<file path="src/rtl/vga_pkg.sv">
// Shared VGA pattern definitions: display modes, 1-bit-per-channel colours
// and the colour-index mapping used by the cycling mode.
package vga_pkg;

  localparam int COORD_W = 11;

  typedef enum logic [2:0] {
    MODE_YELLOW  = 3'd0,
    MODE_VBARS   = 3'd1,
    MODE_HBARS   = 3'd2,
    MODE_CHECKER = 3'd3,
    MODE_BLOCK   = 3'd4,
    MODE_CYCLE   = 3'd5,
    MODE_OFF6    = 3'd6,
    MODE_OFF7    = 3'd7
  } mode_t;

  // Each flag expands to an all-ones or all-zero channel at the output.
  typedef struct packed {
    logic r;
    logic g;
    logic b;
  } rgb_t;

  localparam rgb_t RGB_BLACK  = 3'b000;
  localparam rgb_t RGB_BLUE   = 3'b001;
  localparam rgb_t RGB_GREEN  = 3'b010;
  localparam rgb_t RGB_RED    = 3'b100;
  localparam rgb_t RGB_YELLOW = 3'b110;
  localparam rgb_t RGB_WHITE  = 3'b111;

  function automatic rgb_t idx_to_rgb(input logic [2:0] idx);
    return rgb_t'(idx);
  endfunction

endpackage

</file>
<file path="src/rtl/vga_bounce_pos.sv">
// One axis of the bouncing square: steps 1 pixel per frame tick,
// reversing direction when it sits at 0 or LIMIT.
module vga_bounce_pos
  import vga_pkg::*;
#(
  parameter int LIMIT = 608
) (
  input  logic               clk_i,
  input  logic               rst_ni,
  input  logic               step_i,
  output logic [COORD_W-1:0] pos_o
);

  localparam logic [COORD_W-1:0] ONE     = COORD_W'(1);
  localparam logic [COORD_W-1:0] POS_MAX = COORD_W'(LIMIT);

  logic [COORD_W-1:0] pos_q, pos_d;
  logic               fwd_q, fwd_d;

  // At an edge the reversal and the step happen on the same tick.
  always_comb begin
    pos_d = pos_q;
    fwd_d = fwd_q;
    if (step_i) begin
      if (fwd_q && pos_q == POS_MAX) begin
        fwd_d = 1'b0;
        pos_d = pos_q - ONE;
      end else if (!fwd_q && pos_q == '0) begin
        fwd_d = 1'b1;
        pos_d = pos_q + ONE;
      end else if (fwd_q) begin
        pos_d = pos_q + ONE;
      end else begin
        pos_d = pos_q - ONE;
      end
    end
  end

  always_ff @(posedge clk_i or negedge rst_ni) begin
    if (!rst_ni) begin
      pos_q <= '0;
      fwd_q <= 1'b1;
    end else begin
      pos_q <= pos_d;
      fwd_q <= fwd_d;
    end
  end

  assign pos_o = pos_q;

endmodule

</file>
<file path="src/rtl/vga_pattern_gen.sv">
// Test-pattern generator: picks a colour per pixel from the mode latched at
// frame start; outputs are registered, one clock behind hCount/vCount/blank.
module vga_pattern_gen
  import vga_pkg::*;
#(
  parameter int COLOR_BITS = 4,
  parameter int H_ACTIVE   = 640,
  parameter int V_ACTIVE   = 480,
  parameter int BAR_SHIFT  = 4,
  parameter int BLOCK_SIZE = 32
) (
  input  logic                  clk_25mhz,
  input  logic                  reset,
  input  logic [2:0]            sw,
  input  logic [COORD_W-1:0]    hCount,
  input  logic [COORD_W-1:0]    vCount,
  input  logic                  blank,
  output logic [COLOR_BITS-1:0] vgaRed,
  output logic [COLOR_BITS-1:0] vgaGreen,
  output logic [COLOR_BITS-1:0] vgaBlue
);

  logic                  frame_tick;
  mode_t                 mode_q, mode_d;
  logic [5:0]            fcnt_q, fcnt_d;
  logic [2:0]            idx_q, idx_d;
  logic [COORD_W-1:0]    bx, by;
  logic                  in_block;
  rgb_t                  pix;
  logic [COLOR_BITS-1:0] red_q, green_q, blue_q;

  assign frame_tick = (hCount == '0) && (vCount == COORD_W'(V_ACTIVE));

  vga_bounce_pos #(.LIMIT(H_ACTIVE - BLOCK_SIZE)) u_bounce_x (
    .clk_i  (clk_25mhz),
    .rst_ni (reset),
    .step_i (frame_tick),
    .pos_o  (bx)
  );

  vga_bounce_pos #(.LIMIT(V_ACTIVE - BLOCK_SIZE)) u_bounce_y (
    .clk_i  (clk_25mhz),
    .rst_ni (reset),
    .step_i (frame_tick),
    .pos_o  (by)
  );

  // One extra bit so bx + BLOCK_SIZE cannot wrap near the right edge.
  assign in_block = (hCount >= bx) &&
                    ({1'b0, hCount} < ({1'b0, bx} + (COORD_W+1)'(BLOCK_SIZE))) &&
                    (vCount >= by) &&
                    ({1'b0, vCount} < ({1'b0, by} + (COORD_W+1)'(BLOCK_SIZE)));

  always_comb begin
    mode_d = mode_q;
    fcnt_d = fcnt_q;
    idx_d  = idx_q;
    if (frame_tick) begin
      mode_d = mode_t'(sw);
      fcnt_d = fcnt_q + 6'd1;
      if (fcnt_q == 6'd63) idx_d = idx_q + 3'd1;
    end
  end

  always_comb begin
    pix = RGB_BLACK;
    case (mode_q)
      MODE_YELLOW:  pix = RGB_YELLOW;
      MODE_VBARS:   pix = hCount[BAR_SHIFT] ? RGB_WHITE : RGB_RED;
      MODE_HBARS:   pix = vCount[BAR_SHIFT] ? RGB_BLUE : RGB_GREEN;
      MODE_CHECKER: pix = (hCount[BAR_SHIFT] ^ vCount[BAR_SHIFT]) ? RGB_BLACK : RGB_WHITE;
      MODE_BLOCK:   pix = in_block ? RGB_WHITE : RGB_BLACK;
      MODE_CYCLE:   pix = idx_to_rgb(idx_q);
      default:      pix = RGB_BLACK;
    endcase
    if (blank) pix = RGB_BLACK;
  end

  always_ff @(posedge clk_25mhz or negedge reset) begin
    if (!reset) begin
      mode_q  <= MODE_YELLOW;
      fcnt_q  <= '0;
      idx_q   <= '0;
      red_q   <= '0;
      green_q <= '0;
      blue_q  <= '0;
    end else begin
      mode_q  <= mode_d;
      fcnt_q  <= fcnt_d;
      idx_q   <= idx_d;
      red_q   <= {COLOR_BITS{pix.r}};
      green_q <= {COLOR_BITS{pix.g}};
      blue_q  <= {COLOR_BITS{pix.b}};
    end
  end

  assign vgaRed   = red_q;
  assign vgaGreen = green_q;
  assign vgaBlue  = blue_q;

endmodule

</file>
<file path="config.mk">
export PLATFORM = ihp-sg13g2
export DESIGN_NAME = vga_pattern_gen
export DESIGN_NICKNAME = d
export VERILOG_FILES = /design/src/rtl/vga_pkg.sv /design/src/rtl/vga_bounce_pos.sv /design/src/rtl/vga_pattern_gen.sv
export SDC_FILE = /design/constraint.sdc
export NUM_CORES = 1
export LEC_CHECK = 0
export ABC_CLOCK_PERIOD_IN_PS = 1970
export BUFFER_PORTS_ARGS = -buffer_cell sg13g2_buf_4
export CORE_MARGIN = 20
export CORE_UTILIZATION = 45
export CTS_CLUSTER_SIZE = 7
export DETAILED_ROUTE_END_ITERATION = 7
export PLACE_DENSITY = 0.64
export SLEW_MARGIN = 5
export SYNTH_ARGS = -nofsm -noshare
export SYNTH_HDL_FRONTEND = slang
export SYNTH_SLANG_ARGS = --single-unit
</file>
<file path="constraint.sdc">
create_clock -name clk_25mhz -period 1.97 [get_ports clk_25mhz]
set_clock_uncertainty 0.05 [all_clocks]
set_input_delay 0.394 -clock clk_25mhz [delete_from_list [all_inputs] [get_ports clk_25mhz]]
set_output_delay 0.394 -clock clk_25mhz [all_outputs]
set_load 0.02 [all_outputs]
</file>
[After elaboration in Yosys (flattened, before gate mapping)]
Index checks and enable logic that the tools add are counted.
Operators by class
  add/subtract/negate cells: 8
  $lt $le $gt $ge: 4
  eq/ne operators: 9
  mux-type cells: 16
  bitwise operators: 1
  reduce and logical (&&, ||, !) cells: 19
Operators by type and width (number)
  $mux W11: 6
  $logic_not A11 Y1: 3
  $add A11 B6 Y12 const B: 2
  $lt A11 B12 Y1: 2
  $add A11 B1 Y11 const B: 2
  $eq A11 B9 Y1 const B: 2
  $ge A11 B11 Y1: 2
  $sub A11 B1 Y11 const B: 2
  $pmux W3 S6: 1
  $eq A11 B10 Y1 const B: 1
  $mux W3: 3
  $logic_and A1 B1 Y1: 8
  $add A6 B1 Y6 const B: 1
  $eq A3 B2 Y1 const B: 2
  $eq A3 B3 Y1 const B: 2
  $eq A6 B6 Y1 const B: 1
  $reduce_and A2 Y1: 3
  $mux W1: 4
  $mux W2: 2
  $reduce_bool A2 Y1: 2
  $add A3 B1 Y3 const B: 1
  $eq A3 B1 Y1 const B: 1
  $logic_not A3 Y1: 1
  $logic_not A1 Y1: 2
  $xor A1 B1 Y1: 1
Storage, ports and cells
  register bits after elaboration: 39
  output and inout bits: 12

[Logic depth before layout (Yosys ltp)]
  depth in word-level cells: 8
  gate-level depth with buffers: 10
  depth with buffers taken out: 7

[Cells and area by module]
From an unflattened synthesis, not the netlist that was laid out.
Unflattened totals
  cells, all modules: 442
  area, all modules: 5981.7 um2
Modules (own cells, without submodules)
  vga_pattern_gen: times used 1, cells each 227, area an instance 2774.0 um2, sequential area each 734.8 um2
  vga_bounce_pos at u_bounce_y: times used 1, cells each 112, area an instance 1654.7 um2, sequential area each 587.9 um2
  vga_bounce_pos at u_bounce_x: times used 1, cells each 103, area an instance 1553.0 um2, sequential area each 587.9 um2

[Worst setup path before layout]
Ideal clock, no wire load.
  path kind: input to register
  start: input port hCount[4]
  end: register idx_q[1]
  setup time: 0.123 ns
  arrival time: 1.565 ns
  data required time: 1.797 ns
  path slack: 0.232 ns
  cell stages on the path: 9
  path through: buf_8 > or4_1 > nor4_2 > and3_1 > buf_8 > and4_2 > nand3_1 > nor3_2 > xor2_1
On the way
  cells in the longest elaborated chain, start to end: 3
RTL lines
  start, declared: line vga_pattern_gen.sv:15  | input logic [COORD_W-1:0] hCount,
  $logic_not A11 Y1: line vga_pattern_gen.sv:32  | assign frame_tick = (hCount == '0) && (vCount == COORD_W'(V_ACTIVE));
  $logic_and A1 B1 Y1: line vga_pattern_gen.sv:32
  $reduce_and A2 Y1 (no line)
  end signal, assigned: line vga_pattern_gen.sv:90  | idx_q <= idx_d;
  end, declared: line vga_pattern_gen.sv:26  | logic [2:0] idx_q, idx_d;
Every way passes these cells.
A chain may end at the register's enable or synchronous reset.

==> flow_summary.toml <==
[clock_network]
cts_num_sinks = 39
cts_setup_buffers = 0
post_cts_hold_buffer_count = 0
htree_levels = 3
clockBufferDepth = 2
worst_skew_pair.late_latency_ps = 220
cts_tree = "built"
numCtsBuffers = 9
cts.repair.resized = 0
clockRootBuffer = "buf_4"
clock_pin_slew_worst_setup_and_hold_paths_ps = 40

[final_layout]
area.growth.synth_to_final_pct = 8.27
layout.cells.non_filler = 480
fillCellCount = 750
multi_input_comb_area_sq_mm = 0.00334
finalNetCount = 509
seq_area_sq_mm = 0.00191
number_of_antenna_cells_inserted = 0
drive_above_1_share_pct = 11.5
postLayoutCoreUtil_pct = 50.9

[worst_setup_path]
cp_slowest_cell = "nand3_1"
cp.arrival_ps = 1720
crit_path_start_kind = "flop"
required_ps = 2020
cp_cell_sequence = "buf_1 -> nand3_1 -> nor4_1 -> a21oi_1 -> a21oi_1 -> a221oi_1 -> nor4_1 -> buf_1 -> or2_1"
slowest_delay_ps = 280
endpoint_kind = "flop"
cp_max_fo = 7
critPathKind = "reg -> reg"

[place]
portBuffers = 39
dpl_worst_slack_ps = 154
gp_congestion = 0.529
placed_cells_incl_taps = 470
post-dp-hpwl_microns = 9530

[pwr]
design_power_total_mw = 1.53
static-leakage-power_nw = 406
peak_vdd_ir_mv = 2.59
pd_cells_mw_per_mm2 = 242

[drt]
average_detailed_routed_wire_length_per_instance_microns = 24.7
initialDrtViolationCount = 157
antenna_violating_nets_post_route = 0
finalWirelength_microns = 11800
avgViaCountPerCell = 6.54
routed-via-count = 3139
drt_pass1_iterations = 4
drc_errors = 0

[floorplanning]
start_util_pct = 47.0
die_height_microns = 154
fp.dieW_microns = 154
core-area_sq_mm = 0.0124
nWellTaps = 0
core_rows = 29
io_pins = 40
fp.dieArea_sq_mm = 0.0237

[synthesis]
syn_nets = 478
synthesis.yosys.warnings = 1
post_synth_num_cell_types = 32
synth_cells = 450
synthesis.area_per_instance_sq_um = 13.0
synth.top_cell.area_share_pct = 32.7
postSynthRegisterBits = 39
synth-seq-area-share_pct = 32.7
synth.cell_area_sq_mm = 0.00584
synthTopCellsByArea = "dfrbpq_1 33%, o21ai_1 7.9%, a21oi_1 4.7%"
netlist.top_cell.by_area = "dfrbpq_1"

[worst_hold_path]
worst_hold_path_type = "reg -> reg"

[sta]
min_period_ps = 1660
final.period_utilization_pct = 84.5
timing_max_transition_violations_final = 0
fmax_mhz = 601
postLayoutSetupSlackWorst_ps = 305
timing.setup.tns_ps = 0
fanout_violations = 0
slew_headroom_pct = 89.6
setup_viols_final = 0
timing.final.hold_violations = 0
grt_setup_unrepaired = "no"
max_slew.worst_pin.slew_ps = 261

[grt]
first_global_vias = 3091
grt_pass1_wl_microns = 18900
gr-total-overflow = 0
groute.usage.overall_pct = 6.84
largest_net_degree_at_the_start_of_global_routing = 9
number_of_antenna_violations_at_the_first_check_in_global_routing = 0

[job]
drv_cap = 0

[outcome]
status = "finished clean"
[critical path: cells and delay by family (launching register included)]
family	cells	cell delay [ps]
AND/OR/NAND/NOR	4	740
buffers and inverters	2	320
flip-flops	1	240
AO/OA/AOI/OAI	3	210
[final cells by class]
cell class / instances / share of cell area [%]
multi-input cells: 336 / 52.9
flip-flops and latches: 39 / 30.2
inverters: 24 / 2.07
clock inverters: 1 / 0.0861
clock buffers: 9 / 2.07
repair buffers: 71 / 12.7
[worst paths after layout]
path,slack [ps],start,endpoint,cells after the start
min in group asynchronous,320,reset,u_bounce_x.pos_o[9],1
worst max register to register,310,u_bounce_y.pos_o[6],vgaBlue[0],9
worst min-delay path,230,idx_q[2],idx_q[2],1
max in group asynchronous,1110,reset,mode_q[2],3
worst min register to register,230,idx_q[2],idx_q[2],1
worst max-delay path,310,u_bounce_y.pos_o[6],vgaBlue[0],9
[logic make-up (layout without fill, tap and decap cells)]
family	Yosys count	after routing	share of synthesized area [%]
flip-flops	39	39	32.7
buffers and inverters	75	105	10.0
AND/OR/NAND/NOR	207	207	33.2
XOR/XNOR	14	14	3.48
multiplexers	7	7	2.18
AO/OA/AOI/OAI	108	108	18.4
[power breakdown]
| part | total, mW | internal (mW) | switching (mW) |
|---|---|---|---|
| clock network | 0.352 | 0.169 | 0.183 |
| logic | 0.119 | 0.0587 | 0.0604 |
| registers | 1.06 | 1.05 | 0.00149 |
[Yosys cell counts, drive strengths merged]
master / instances
nor2b: 21
nand3b: 4
a22oi: 10
nor3: 29
nor4: 12
nand3: 16
dfrbpq: 39
o21ai: 51
inv: 24
and2: 3
a21o: 8
mux2: 7
nand4: 5
and4: 3
nor2: 33
or2: 7
xor2: 3
nand2: 32
a21oi: 30
nand2b: 27
buf: 51
or3: 5
or4: 6
and3: 4
xnor2: 11
a221oi: 9
[metal layers]
layer | vias up | routed length [microns] | track usage, %
Metal3 | 51 | 5590 | 11.3
Metal4 | 0 | 341 | 0.0774
Metal2 | 1452 | 5920 | 16.6
Metal1 | 1636 | - | -
Metal5 | - | 0 | 0
[sequential cells by signal, indices dropped and copies added, names as in the netlist]
name,cells
fcnt_q,6
idx_q,3
mode_q,3
u_bounce_x.fwd_q,1
u_bounce_x.pos_o,11
u_bounce_y.fwd_q,1
u_bounce_y.pos_o,11
vgaBlue,1
vgaGreen,1
vgaRed,1
[layout by cell type, fill, tap and decap left out, types with 25 or more instances in the layout]
master,instances
a21oi_1,30
inv_1,25
buf_1,31
dfrbpq_1,39
buf_4,48
nor2_1,33
nor3_1,27
nand2_1,32
o21ai_1,51
nand2b_1,27
[metrics by stage]
stage | hold WS (ps) | instance area [sq um]
final | 232 | 6320
after global routing | 250 | 6320
after CTS | 233 | 6320
after detailed placement | 221 | 6180
after global placement | 222 | 6180
after floorplan | 206 | 5840
No activity file was read; power rests on OpenSTA's default activity.
